File: src/rtl/alu_arbiter_pkg.sv
// Shared definitions for the two-requester ALU arbiter: opcode values and FSM state encoding.
package alu_arbiter_pkg;

    localparam int unsigned ALU_OP_ADD  = 0;
    localparam int unsigned ALU_OP_SUB  = 1;
    localparam int unsigned ALU_OP_AND  = 2;
    localparam int unsigned ALU_OP_OR   = 3;
    localparam int unsigned ALU_OP_XOR  = 4;
    localparam int unsigned ALU_OP_PASS = 5;
    localparam int unsigned ALU_OP_SHL  = 6;
    localparam int unsigned ALU_OP_SHR  = 7;

    typedef enum logic [1:0] {
        StIdle = 2'd0,
        StExec = 2'd1,
        StResp = 2'd2
    } arb_state_e;

endpackage

File: src/rtl/alu_arbiter_alu.sv
// Shared combinational ALU: result plus zero/carry/negative flags.
module alu_arbiter_alu
    import alu_arbiter_pkg::*;
#(
    parameter int unsigned DATA_W = 24,
    parameter int unsigned OP_W   = 3
) (
    input  logic [DATA_W-1:0] a,
    input  logic [DATA_W-1:0] b,
    input  logic [OP_W-1:0]   ALU_OP,
    output logic [DATA_W-1:0] result,
    output logic              Z,
    output logic              C,
    output logic              N
);

    // Top bit is the carry: carry-out for ADD, borrow for SUB, shifted-out bit for shifts.
    logic [DATA_W:0] wide;

    always_comb begin
        wide = '0;
        case (ALU_OP)
            OP_W'(ALU_OP_ADD):  wide = {1'b0, a} + {1'b0, b};
            OP_W'(ALU_OP_SUB):  wide = {1'b0, a} - {1'b0, b};
            OP_W'(ALU_OP_AND):  wide = {1'b0, a & b};
            OP_W'(ALU_OP_OR):   wide = {1'b0, a | b};
            OP_W'(ALU_OP_XOR):  wide = {1'b0, a ^ b};
            OP_W'(ALU_OP_PASS): wide = {1'b0, a};
            OP_W'(ALU_OP_SHL):  wide = {a, 1'b0};
            OP_W'(ALU_OP_SHR):  wide = {a[0], 1'b0, a[DATA_W-1:1]};
            default:            wide = '0;
        endcase
    end

    assign result = wide[DATA_W-1:0];
    assign C      = wide[DATA_W];
    assign Z      = (result == '0);
    assign N      = result[DATA_W-1];

endmodule

File: src/rtl/alu_arbiter.sv
// Round-robin arbiter granting two requesters access to one shared ALU, one op per 3 cycles.
module alu_arbiter
    import alu_arbiter_pkg::*;
#(
    parameter int unsigned DATA_W = 24,
    parameter int unsigned OP_W   = 3
) (
    input  logic              clk,
    input  logic              reset,
    input  logic              req0,
    input  logic              req1,
    input  logic [DATA_W-1:0] a0,
    input  logic [DATA_W-1:0] b0,
    input  logic [DATA_W-1:0] a1,
    input  logic [DATA_W-1:0] b1,
    input  logic [OP_W-1:0]   op0,
    input  logic [OP_W-1:0]   op1,
    output logic              gnt0,
    output logic              gnt1,
    output logic              valid0,
    output logic              valid1,
    output logic [DATA_W-1:0] result_q,
    output logic              z_q,
    output logic              c_q,
    output logic              n_q,
    output logic              busy
);

    arb_state_e        state_q, state_d;
    logic              last_q, last_d;
    logic              win_q, win_d;
    logic              win_sel;
    logic [DATA_W-1:0] a_q, a_d, b_q, b_d;
    logic [OP_W-1:0]   op_q, op_d;
    logic              gnt0_q, gnt0_d, gnt1_q, gnt1_d;
    logic              valid0_q, valid0_d, valid1_q, valid1_d;
    logic              busy_q, busy_d;
    logic [DATA_W-1:0] result_d;
    logic              z_d, c_d, n_d;

    logic [DATA_W-1:0] alu_result;
    logic              alu_z, alu_c, alu_n;

    alu_arbiter_alu #(
        .DATA_W (DATA_W),
        .OP_W   (OP_W)
    ) u_alu (
        .a      (a_q),
        .b      (b_q),
        .ALU_OP (op_q),
        .result (alu_result),
        .Z      (alu_z),
        .C      (alu_c),
        .N      (alu_n)
    );

    always_comb begin
        state_d  = state_q;
        last_d   = last_q;
        win_d    = win_q;
        a_d      = a_q;
        b_d      = b_q;
        op_d     = op_q;
        result_d = result_q;
        z_d      = z_q;
        c_d      = c_q;
        n_d      = n_q;
        gnt0_d   = 1'b0;
        gnt1_d   = 1'b0;
        valid0_d = 1'b0;
        valid1_d = 1'b0;
        // On a tie the requester not served last wins; otherwise the lone requester.
        win_sel  = (req0 && req1) ? ~last_q : req1;

        case (state_q)
            StIdle: begin
                if (req0 || req1) begin
                    win_d   = win_sel;
                    last_d  = win_sel;
                    a_d     = win_sel ? a1 : a0;
                    b_d     = win_sel ? b1 : b0;
                    op_d    = win_sel ? op1 : op0;
                    gnt0_d  = ~win_sel;
                    gnt1_d  = win_sel;
                    state_d = StExec;
                end
            end
            StExec: begin
                result_d = alu_result;
                z_d      = alu_z;
                c_d      = alu_c;
                n_d      = alu_n;
                valid0_d = ~win_q;
                valid1_d = win_q;
                state_d  = StResp;
            end
            StResp:  state_d = StIdle;
            default: state_d = StIdle;
        endcase

        busy_d = (state_d != StIdle);
    end

    always_ff @(posedge clk or posedge reset) begin
        if (reset) begin
            state_q  <= StIdle;
            last_q   <= 1'b1;
            win_q    <= 1'b0;
            a_q      <= '0;
            b_q      <= '0;
            op_q     <= '0;
            gnt0_q   <= 1'b0;
            gnt1_q   <= 1'b0;
            valid0_q <= 1'b0;
            valid1_q <= 1'b0;
            busy_q   <= 1'b0;
            result_q <= '0;
            z_q      <= 1'b0;
            c_q      <= 1'b0;
            n_q      <= 1'b0;
        end else begin
            state_q  <= state_d;
            last_q   <= last_d;
            win_q    <= win_d;
            a_q      <= a_d;
            b_q      <= b_d;
            op_q     <= op_d;
            gnt0_q   <= gnt0_d;
            gnt1_q   <= gnt1_d;
            valid0_q <= valid0_d;
            valid1_q <= valid1_d;
            busy_q   <= busy_d;
            result_q <= result_d;
            z_q      <= z_d;
            c_q      <= c_d;
            n_q      <= n_d;
        end
    end

    assign gnt0   = gnt0_q;
    assign gnt1   = gnt1_q;
    assign valid0 = valid0_q;
    assign valid1 = valid1_q;
    assign busy   = busy_q;

endmodule
File: config.mk
export PLATFORM = asap7
export DESIGN_NAME = alu_arbiter
export DESIGN_NICKNAME = d
export VERILOG_FILES = /design/src/rtl/alu_arbiter_pkg.sv /design/src/rtl/alu_arbiter_alu.sv /design/src/rtl/alu_arbiter.sv
export SDC_FILE = /design/constraint.sdc
export NUM_CORES = 1
export LEC_CHECK = 0
export ABC_AREA = 1
export BUFFER_PORTS_ARGS = -buffer_cell BUFx2_ASAP7_75t_R
export CORE_MARGIN = 0.5
export CORE_UTILIZATION = 54
export CORNER = BC
export DETAILED_ROUTE_END_ITERATION = 16
export PLACE_DENSITY = 0.8
export SLEW_MARGIN = 20
export SYNTH_ARGS = -nofsm -noshare
export SYNTH_HDL_FRONTEND = slang
export SYNTH_HIERARCHICAL = 1
export SYNTH_MINIMUM_KEEP_SIZE = 0
export SYNTH_SLANG_ARGS = --single-unit
File: constraint.sdc
# times in ps, capacitances in fF
create_clock -name clk -period 347 [get_ports clk]
set_input_delay 34.7 -clock clk [delete_from_list [all_inputs] [get_ports clk]]
set_output_delay 34.7 -clock clk [all_outputs]
set_load 10 [all_outputs]
==> summary.md, run 1 <==
| Metric | Value |
|---|---|
| Status | complete, but fails checks |
| Violated checks | negative setup slack |
| Worst slew margin | 0.468 |
| Die area | roughly 300 um2 |
| Crit-path max FO | 4 |
| Final Slew Violations | 0 |
| H-tree levels | 3 |
| DR DRC count | 0 |
| Slew of the pin with the lowest slew margin | around 170 ps |
| Insertion delay of the later-clocked pin in the worst-skew pair | 53 ps |
| Final Cycle Share | 1.08 |
| Setup violators final | 11 |
| M2 Use GR | 0.335 |
| First-pass GRT wire length | 5590 um |
| Area of the mapped netlist | 146 um2 |
| Drt first pass iters | 4 |
| Clock Path Buffers | 2 |
| Synth Warn # | 33 |
| Global-route M3 utilization | 0.305 |
| Largest net degree at the start of global routing | 57 |
| Layout filler cell count | 1,284 |
| Yosys cell types | 37 |
| Final worst slack | -28.4 ps |
| RD Place Congestion | 0.642 |
| Tot GR Track Use | 0.142 |
| R2r setup slk | -28 ps |
| Core area | 265 um2 |
| Initial Utilization | 0.550 |
| Minimum clock period | roughly 380 ps |
| Final wirelength | between 3000 and 4000 um |
| Max Clk Rate | around 2700 MHz |
| GRT busiest layer | M2 |
| Synthesized area per cell | 0.112 um2 |
| Worst Reg-to-Reg Cells | 22 |
| Die height | 17.4 um |
| Share of layout cells above drive strength 1 | 0.351 |
| Final hold vios | 0 |
| FF-to-FF Start | b_q[5]$_DFFE_PP0P_ |
| Syn Inst Count | 1,304 |
| RSZ-0062 raised after global routing | true |
| Worst Setup End Kind | register |
| Storage cell area | 33.0 um2 |
| Worst Path Required | 394 ps |
| Ys async rst share | 1.00 |
| Num ports | 138 |
| Root Buffer | BUFx4 |
| Worst-path cell chain | INVx1 -> NOR2x1 -> BUFx6f -> NAND2x2 -> NOR3x1 -> NAND2x2 -> OAI21x1 -> NOR2x1 -> OAI21x1 -> NAND2x1 -> NOR2x1 -> NAND2x1 -> NOR2x1 -> NAND2x1 -> NAND2x1 -> AND2x2 -> OAI21x1 -> NOR2x1 -> NAND3x1 -> NOR2x2 -> AND3x1 -> AO21x1 |
| Setup CP Type | reg -> reg |
| Critical Path Most Common Cell | NOR2x1 |
| Worst path arrival time | 422 ps |
| CP max stage delay | 44 ps |
| Max Cap Violations | 0 |
| Clock transition at path regs | 25 ps |
| Routed Antenna Nets | 0 |
| Routed vias | 12,800 |
| Worst r2r dst | z_q$_DFFE_PP0P_ |
| Sequential share of the synthesized area | 0.226 |
| Vias per inst | 6.68 |
| Number of synthesized register bits | 87 |
| WL/cell | 1.83 um |
| Critical Path End | z_q$_DFFE_PP0P_ |
| Synth Flop Type | DFFASRHQNx1 |
| Die Wd | 17.4 um |
| FP Rows | 60 |
| Clk sinks | 87 |
| Crit path max-delay cell type | DFFASRHQNx1 |
| M4 Resource Use GR | 0.0277 |
| Commonest non-fill, non-tap cells in the layout | BUFx2 (233), BUFx3 (210), INVx1 (204) |
| Dpl hpwl | around 2800 um |
| Clk_skew | 5.59 ps |
| 1st-iter DRT viols | roughly 270 |
| IO buf count | 137 |
| Area delta synth->final | 28.4% |
| Most common cell after layout, fill and taps aside | BUFx2 |
| Num CTS Buffers | 9 |
| HP Class | in -> async |
| Area of the multi-input gates | 97.1 um2 |
| CTS tree | done |
| NumNets Final | 1,896 |
| Antenna Cells | 0 |
| Remaining Overflow, GRT | 0 |
| Vias in the first global route | 11,900 |
| Critical Path Source Type | register |
| Critical path origin | b_q[5]$_DFFE_PP0P_ |
| Hold_ws | 3.55 ps |
cell usage after synthesis (9+ instances only):
master | count | area [um2]
DFFASRHQNx1 | 87 | 33.0
NAND2x2 | 9 | 1.31
OAI21x1 | 198 | 23.1
AO221x1 | 11 | 1.60
AOI21x1 | 91 | 10.6
INVx1 | 221 | 9.67
XOR2x2 | 17 | 2.73
BUFx2 | 54 | 3.94
AO32x1 | 9 | 1.05
OA21x2 | 25 | 2.55
AND3x1 | 41 | 3.59
NOR3x1 | 9 | 1.44
NOR2x1 | 160 | 14.0
AND2x2 | 37 | 3.24
INVx2 | 9 | 0.525
AO21x1 | 71 | 6.21
NAND3x1 | 24 | 3.85
OR2x2 | 10 | 0.875
NAND2x1 | 156 | 13.6
logic make-up after synthesis:
logic type                 Yosys count  synth area share
adders and majority gates            3           0.00320
buffers and inverters              301             0.113
DFF                                 87             0.226
other                                1          0.000300
xor gates and xnor gates            22            0.0242
AOI/OAI and AO/OA                  424             0.328
and+or+nand+nor                    466             0.305
cell type report:
| class | count | area share |
|---|---|---|
| Multi-Input combinational cell | 916 | 0.519 |
| Timing Repair Buffer | 458 | 0.200 |
| Sequential cell | 87 | 0.176 |
| Inverter | 230 | 0.0557 |
| Tie cell | 87 | 0.0203 |
| Tap cell | 120 | 0.0187 |
| Clock inverter | 6 | 0.00561 |
| Clock buffer | 9 | 0.00490 |
state kept, by name (all words and copies together) (netlist names), 2 cells and up:
name      flops
b_q          24
op_q          3
a_q          24
state_q       2
result_q     24
worst max-delay path: cells and delay by family (launching register included):
| family | cells | cell delay (ps) |
|---|---|---|
| AO/OA/AOI/OAI | 4 | 52 |
| buffers and inverters | 2 | 30 |
| flip-flops | 1 | 44 |
| AND/OR/NAND/NOR | 16 | 241 |
metrics by stage:
stage	util	cells	cell area [um2]	setup WS (ps)	TNS (ps)
detailed placement	0.665	1788	176	-22.5	-84.6
floorplan	-	1390	150	-27.5	-73.8
finish	0.707	1913	187	-28.4	-124
global route	0.707	1913	187	-42.3	-279
global placement	0.665	1788	176	-14.5	-41.7
CTS	0.702	1904	186	-18.5	-64.4
worst min path at each step:
| stage | start | to | slack [ps] |
|---|---|---|---|
| 6_report | reset | b_q[19]$_DFFE_PP0P_ | 4 |
| 3_5_place_dp | last_q$_DFFE_PP1P_ | last_q$_DFFE_PP1P_ | 43 |
| 4_1_cts | a0[23] | a_q[23]$_DFFE_PP0P_ | 6 |
| 2_1_floorplan | a1[0] | a_q[0]$_DFFE_PP0P_ | 38 |
| 3_3_place_gp | last_q$_DFFE_PP1P_ | last_q$_DFFE_PP1P_ | 43 |
| 5_1_grt | b0[2] | b_q[2]$_DFFE_PP0P_ | 3 |
routing by layer:
| layer | wire (um) | up-vias |
|---|---|---|
| M5 | 55 | 0 |
| M2 | 1230 | 6753 |
| M1 | - | 5075 |
| M7 | 0 | - |
| M6 | 0 | 0 |
| M4 | 420 | 72 |
| M3 | 1800 | 874 |
timing repair:
item,in CTS,in global routing
hold endpoints to repair,48,0
endpoints found under the setup margin,13,14
pin swaps,27,46
hold buffers,96,0
gates resized for setup,14,11
setup buffers,4,12
gates cloned,1,0
Power of run 1 is left out: the tool's default activity adds up to more than one toggle a clock period on the data nets, which glitch-free logic cannot reach.
==> run 2: changes to the inputs <==
--- a/config.mk
+++ b/config.mk
@@ -6,12 +6,13 @@
 export NUM_CORES = 1
 export LEC_CHECK = 0
 export ABC_AREA = 1
-export BUFFER_PORTS_ARGS = -buffer_cell BUFx2_ASAP7_75t_R
+export CAP_MARGIN = 20
 export CORE_MARGIN = 0.5
-export CORE_UTILIZATION = 54
+export CORE_UTILIZATION = 55
 export CORNER = BC
 export DETAILED_ROUTE_END_ITERATION = 16
-export PLACE_DENSITY = 0.8
+export DONT_BUFFER_PORTS = 1
+export PLACE_DENSITY = 0.77
 export SLEW_MARGIN = 20
 export SYNTH_ARGS = -nofsm -noshare
 export SYNTH_HDL_FRONTEND = slang
==> run 2 against run 1 <==
The run still ends with negative setup slack unresolved. Routed wire length rose by 9.2%. First-iteration DRC count fell by 4.0%. Fmax rose by 0.29%. Final area fell by 0.13%. Critical endpoint unchanged.
==> summary.md, run 2 (same netlist as run 1, synthesis figures left out) <==
| Metric | Value |
|---|---|
| Status | complete, but fails checks |
| Violated checks | negative setup slack |
| Cell total after placement | 1,656 (-7.4%) |
| Crit-path max FO | 6 (+2) |
| WL/cell | 2.02 um (+10%) |
| CP delay by family, top | compound AO/OA/AOI/OAI gates |
| Total negative slack | -139 ps (-15.5 ps) |
| Num ports | 138 (unchanged) |
| Core area | 262 um2 (-0.99%) |
| Die Wd | 17.3 um (-0.86%) |
| Commonest non-fill, non-tap cells in the layout | BUFx3 (225), INVx1 (202), BUFx2 (201) |
| Worst slew margin | 0.479 (+0.0105) |
| CTS tree | done |
| WP buf/inv | 5 (+3) |
| Tot GR Track Use | 0.156 (+0.0143) |
| Final Slew Violations | 0 (unchanged) |
| Setup violators final | 13 (+2) |
| Num CTS Buffers | 9 (unchanged) |
| Clk sinks | 87 (unchanged) |
| HP Class | in -> reg |
| Vias in the first global route | 12,200 (+2.5%) |
| Minimum clock period | 374 ps (-1.07 ps) |
| Share of layout cells above drive strength 1 | 0.345 (-0.00565) |
| Max Clk Rate | 2670 MHz (+0.29%) |
| Slew of the pin with the lowest slew margin | 167 ps (-3.35 ps) |
| Dpl hpwl | 2730 um (-2.6%) |
| Clock transition at path regs | 29 ps (+5 ps) |
| Remaining Overflow, GRT | 0 (unchanged) |
| R2r setup slk | -27 ps (about the same) |
| Drt first pass iters | 6 (+2) |
| FP Rows | 60 (unchanged) |
| Most common cell after layout, fill and taps aside | BUFx3 |
| First-pass GRT wire length | 6030 um (+7.9%) |
| Regs by FF count | a_q x24, b_q x24, result_q x24 |
| Antenna Cells | 0 (unchanged) |
| H-tree levels | 3 (unchanged) |
| CP max stage delay | 48 ps (+4 ps) |
| Worst Setup End Kind | register |
| IO buf count | 0 (-100%) |
| Insertion delay of the later-clocked pin in the worst-skew pair | 54 ps (about the same) |
| Final wirelength | 3830 um (+9.2%) |
| DR DRC count | 0 (unchanged) |
| Max Cap Violations | 0 (unchanged) |
| Die area | 299 um2 (-1.7%) |
| NumNets Final | 1,878 (-0.95%) |
| Clock Path Buffers | 2 (unchanged) |
| Worst-path cell chain | INVx2 -> NOR2x1 -> NAND2x1 -> OAI21x1 -> BUFx3 -> NAND3x1 -> AOI21x1 -> BUFx6f -> INVx2 -> AO21x1 -> INVx1 -> AO21x1 -> AOI21x1 -> OAI21x1 -> AND2x2 -> OAI21x1 -> NOR2x1 -> NAND3x1 -> NOR2x2 -> AND3x1 -> AO21x1 |
| Worst Path Required | 393 ps (about the same) |
| Critical Path Source Type | register |
| Die height | 17.3 um (-0.86%) |
| Routed vias | 13,300 (+3.9%) |
| Worst path arrival time | 420 ps (-2 ps) |
| Root Buffer | BUFx4 |
| Final Cycle Share | 1.08 (-0.00310) |
| Final worst slack | -27.4 ps (+1.07 ps) |
| Hold_ws | 5.36 ps (+1.80 ps) |
| Routed Antenna Nets | 0 (unchanged) |
| Final hold vios | 0 (unchanged) |
| Clk_skew | 6.31 ps (+0.721 ps) |
| Vias per inst | 7.00 (+4.9%) |
| 1st-iter DRT viols | 263 (-4.0%) |
| Layout filler cell count | 1,187 (-7.6%) |
| Initial Utilization | 0.556 (+0.00550) |
| Area delta synth->final | 28.3% |
| Crit path max-delay cell type | DFFASRHQNx1 |
| Non-Filler Instances | 1,896 (-0.89%) |
| RD Place Congestion | 0.623 (-3.0%) |
| Setup CP Type | reg -> reg |
| Largest net degree at the start of global routing | 57 (unchanged) |
| RSZ-0062 raised after global routing | true |
run 2: path summary, 6_finish.rpt:
check / startpoint / cells past startpoint / to
worst min-delay path: a0[6] / 4 / a_q[6]$_DFFE_PP0P_
worst min register to register: last_q$_DFFE_PP1P_ / 1 / last_q$_DFFE_PP1P_
min in group asynchronous: reset / 3 / b_q[22]$_DFFE_PP0P_
worst max-delay path: b_q[4]$_DFFE_PP0P_ / 21 / z_q$_DFFE_PP0P_
worst max register to register: b_q[4]$_DFFE_PP0P_ / 21 / z_q$_DFFE_PP0P_
max in group asynchronous: reset / 4 / b_q[9]$_DFFE_PP0P_
run 2: per-stage QoR:
| stage | instance area, um2 | util | setup slack, ps |
|---|---|---|---|
| final | 187 | 0.713 | -27.4 |
| after global routing | 187 | 0.713 | -38.1 |
| after CTS | 185 | 0.706 | -22.1 |
| after detailed placement | 167 | 0.635 | -23.6 |
| after global placement | 167 | 0.635 | -17.7 |
| after floorplan | 150 | - | -27.5 |
run 2: worst reg2reg max path: stages (launching register included):
cell         delay, ps
DFFASRHQNx1         48
INVx2               16
NOR2x1              12
NAND2x1             18
OAI21x1             23
BUFx3               24
NAND3x1             12
AOI21x1             16
BUFx6f              19
INVx2                5
AO21x1              17
INVx1                7
AO21x1              19
AOI21x1             17
OAI21x1             12
AND2x2              18
OAI21x1             13
NOR2x1              14
NAND3x1             18
NOR2x2              10
AND3x1              13
AO21x1              16
run 2: cell type report:
type | count | area, um2 | share of cell area
Clock buffer | 9 | 0.919 | 0.00491
Clock inverter | 7 | 1.84 | 0.00982
Inverter | 230 | 10.5 | 0.0560
Multi-Input combinational cell | 915 | 97.0 | 0.519
Sequential cell | 87 | 33.0 | 0.176
Tap cell | 120 | 3.50 | 0.0187
Tie cell | 87 | 3.81 | 0.0203
Timing Repair Buffer | 441 | 36.5 | 0.195
run 2: repair_timing:
action	CTS	global route
gates resized for setup	11	12
setup buffers	13	15
endpoints found under the hold margin	82	2
endpoints found under the setup margin	12	15
pin swaps	36	53
hold buffers	200	1
run 2: routing by layer:
metal,GRT usage,wire (um),up-vias
M7,0,0,-
M6,0,0,0
M5,0.0319,102,0
M4,0.0422,502,110
M3,0.330,1940,1095
M2,0.357,1290,7031
M1,-,-,5039
Power of run 2 is left out for the same reason.
==> run 3: changes to the inputs <==
--- a/config.mk
+++ b/config.mk
@@ -8,11 +8,12 @@
 export ABC_AREA = 1
 export CAP_MARGIN = 20
 export CORE_MARGIN = 0.5
-export CORE_UTILIZATION = 55
+export CORE_UTILIZATION = 30
 export CORNER = BC
 export DETAILED_ROUTE_END_ITERATION = 16
 export DONT_BUFFER_PORTS = 1
-export PLACE_DENSITY = 0.77
+export HOLD_SLACK_MARGIN = 10.0
+export PLACE_DENSITY = 0.49
 export SLEW_MARGIN = 20
 export SYNTH_ARGS = -nofsm -noshare
 export SYNTH_HDL_FRONTEND = slang
==> run 3 against run 2 <==
The run still ends with negative setup slack unresolved. Sequential cell count is the same. Final cell count up 2.6%. Die area up 78%. Sequential share of layout area shrank 0.29 points. Critical path type unchanged. Critical endpoint unchanged. Highest routed layer unchanged.
==> summary.md, run 3 (same netlist as run 1, synthesis figures left out) <==
| Metric | Value |
|---|---|
| Status | complete, but fails checks |
| Violated checks | negative setup slack |
| FP Rows | 81 (+35%) |
| Most common cell after layout, fill and taps aside | BUFx3 |
| Total negative slack | -86.0 ps (+53.4 ps) |
| Max Clk Rate | 2720 MHz (+1.8%) |
| Die area | 531 um2 (+78%) |
| Num CTS Buffers | 9 (unchanged) |
| Critical Path Source Type | register |
| Worst slew margin | 0.534 (+0.0552) |
| Regs by FF count | a_q x24, b_q x24, result_q x24 |
| Area delta synth->final | 30.4% |
| Tot GR Track Use | 0.0932 (-0.0631) |
| CP delay by family, top | simple AND/OR/NAND/NOR gates |
| Critical path origin | b_q[0]$_DFFE_PP0P_ |
| 1st-iter DRT viols | 168 (-36%) |
| Crit path max-delay cell type | DFFASRHQNx1 |
| Setup violators final | 10 (-3) |
| Die Wd | 23.0 um (+33%) |
| Remaining Overflow, GRT | 0 (unchanged) |
| H-tree levels | 3 (unchanged) |
| Routed Antenna Nets | 0 (unchanged) |
| Share of layout cells above drive strength 1 | 0.354 (+0.00854) |
| Final hold vios | 0 (unchanged) |
| RD Place Congestion | 0.582 (-6.6%) |
| Max Cap Violations | 0 (unchanged) |
| Commonest non-fill, non-tap cells in the layout | BUFx3 (230), INVx1 (203), BUFx2 (202) |
| Final Cycle Share | 1.06 (-0.0188) |
| Final wirelength | 3990 um (+4.3%) |
| Dpl hpwl | 3290 um (+20%) |
| Slew of the pin with the lowest slew margin | 149 ps (-17.6 ps) |
| Routed vias | 12,500 (-5.8%) |
| Design Area, Final | 190 um2 (+1.7%) |
| Clk_skew | 4.90 ps (-1.41 ps) |
| Root Buffer | BUFx8 |
| Hold_sp | a0[7] |
| Critical Path Most Common Cell | NAND2x1 |
| First-pass GRT wire length | 6220 um (+3.2%) |
| DR DRC count | 0 (unchanged) |
| FF-to-FF Start | b_q[0]$_DFFE_PP0P_ |
| Initial Utilization | 0.303 (-0.252) |
| DP Area | 169 um2 (+1.4%) |
| Vias in the first global route | 11,700 (-4.2%) |
| Minimum clock period | 368 ps (-6.51 ps) |
| Die height | 23.0 um (+33%) |
| Layout filler cell count | 2,504 (+110%) |
| Final worst slack | -20.8 ps (+6.51 ps) |
| NumNets Final | 1,886 (+0.43%) |
| Vias per inst | 6.42 (-8.3%) |
| Worst-path cell chain | INVx2 -> NOR2x2 -> NAND2x2 -> NOR2x2 -> NAND2x1 -> OAI21x1 -> NOR2x1 -> BUFx3 -> OAI21x1 -> NAND2x1 -> OAI21x1 -> NOR2x1 -> NAND2x1 -> NAND2x1 -> NOR2x1 -> AOI21x1 -> AOI21x1 -> NAND2x1 -> NOR2x1 -> NAND3x1 -> NOR2x2 -> AND3x1 -> AO21x1 |
| CTS tree | done |
| RSZ-0062 raised after global routing | true |
| Antenna Cells | 0 (unchanged) |
| Num ports | 138 (unchanged) |
| Worst Path Required | 386 ps (-7 ps) |
| Worst path arrival time | 407 ps (-14 ps) |
| Drt first pass iters | 4 (-2) |
| Core area | 481 um2 (+83%) |
| Largest net degree at the start of global routing | 57 (unchanged) |
| Crit-path max FO | 6 (unchanged) |
| Area of the multi-input gates | 97.8 um2 (+0.81%) |
| Storage cell area | 33.0 um2 (unchanged) |
| WP buf/inv | 2 (-3) |
| Clock transition at path regs | 18 ps (-12 ps) |
| Final Slew Violations | 0 (unchanged) |
| Clock Path Buffers | 2 (unchanged) |
| CP max stage delay | 44 ps (-4 ps) |
| IO buf count | 0 (unchanged) |
| Setup CP Type | reg -> reg |
| HP Class | in -> reg |
| Insertion delay of the later-clocked pin in the worst-skew pair | 46 ps (-7 ps) |
| Clk sinks | 87 (unchanged) |
| WL/cell | 2.05 um (+1.6%) |
| Worst Setup End Kind | register |
==> run 3: cell types whose count changed in the layout (fill, tap and decap cells not counted), moves of 2 or more <==
cell,change
BUFx4,-9
BUFx8,+9
NAND2x1,-4
NOR2x1,-4
NAND2x2,+4
NOR2x2,+4
CKINVDCx6p67,-2
BUFx3,+5
==> run 3: worst reg2reg max path, stage by stage, from the launching register on <==
cell and delay (ps):
DFFASRHQNx1 44, INVx2 11, NOR2x2 14, NAND2x2 23, NOR2x2 16, NAND2x1 12, OAI21x1 22, NOR2x1 18
BUFx3 16, OAI21x1 7, NAND2x1 17, OAI21x1 13, NOR2x1 12, NAND2x1 9, NAND2x1 15, NOR2x1 11
AOI21x1 11, AOI21x1 14, NAND2x1 12, NOR2x1 11, NAND3x1 16, NOR2x2 8, AND3x1 13, AO21x1 15
==> run 3: final timing paths <==
path                                       endpoint  slack [ps]  cells after the start
worst max register to register      z_q$_DFFE_PP0P_         -21                     23
max in group asynchronous        b_q[4]$_DFFE_PP0P_         254                      4
worst min register to register    win_q$_DFFE_PP0P_          41                      1
worst max-delay path                z_q$_DFFE_PP0P_         -21                     23
min in group asynchronous       a_q[21]$_DFFE_PP0P_          23                      3
worst min-delay path             a_q[7]$_DFFE_PP0P_          14                      4
==> run 3: area by class of cell <==
class                      count  area share
clock buffer                  10     0.00951
clock inverter                 6     0.00529
inverter                     230      0.0550
multi-input combinational    915       0.514
sequential                    87       0.173
tap                          162      0.0248
tie                           87      0.0200
timing repair buffer         449       0.198
==> run 3: routing by layer <==
layer / vias to the layer above / global-route usage / routed length [um]
M7: - / 0 / 0
M6: 0 / 0 / 0
M5: 0 / 0.0187 / 80
M4: 80 / 0.0192 / 247
M3: 552 / 0.177 / 1870
M2: 6817 / 0.240 / 1790
M1: 5052 / - / -
==> run 3: through the flow <==
| step | setup slack, ps | util | cells | hold WS, ps |
|---|---|---|---|---|
| 6_report | -20.8 | 0.396 | 1946 | 14.2 |
| 5_1_grt | -33.2 | 0.396 | 1946 | 11.8 |
| 4_1_cts | -17.4 | 0.391 | 1936 | 11.0 |
| 3_5_place_dp | -19.7 | 0.352 | 1710 | 38.3 |
| 3_3_place_gp | -17.2 | 0.352 | 1710 | 38.1 |
| 2_1_floorplan | -27.5 | - | 1390 | 37.7 |
==> run 3: what timing repair did <==
action	in CTS	in global routing
pin swaps	20	31
resized for setup	20	17
cloned	0	0
hold buffers	202	0
endpoints found under the hold margin	74	0
setup buffers	8	9
endpoints found under the setup margin	10	13
Power of run 3 is left out for the same reason.
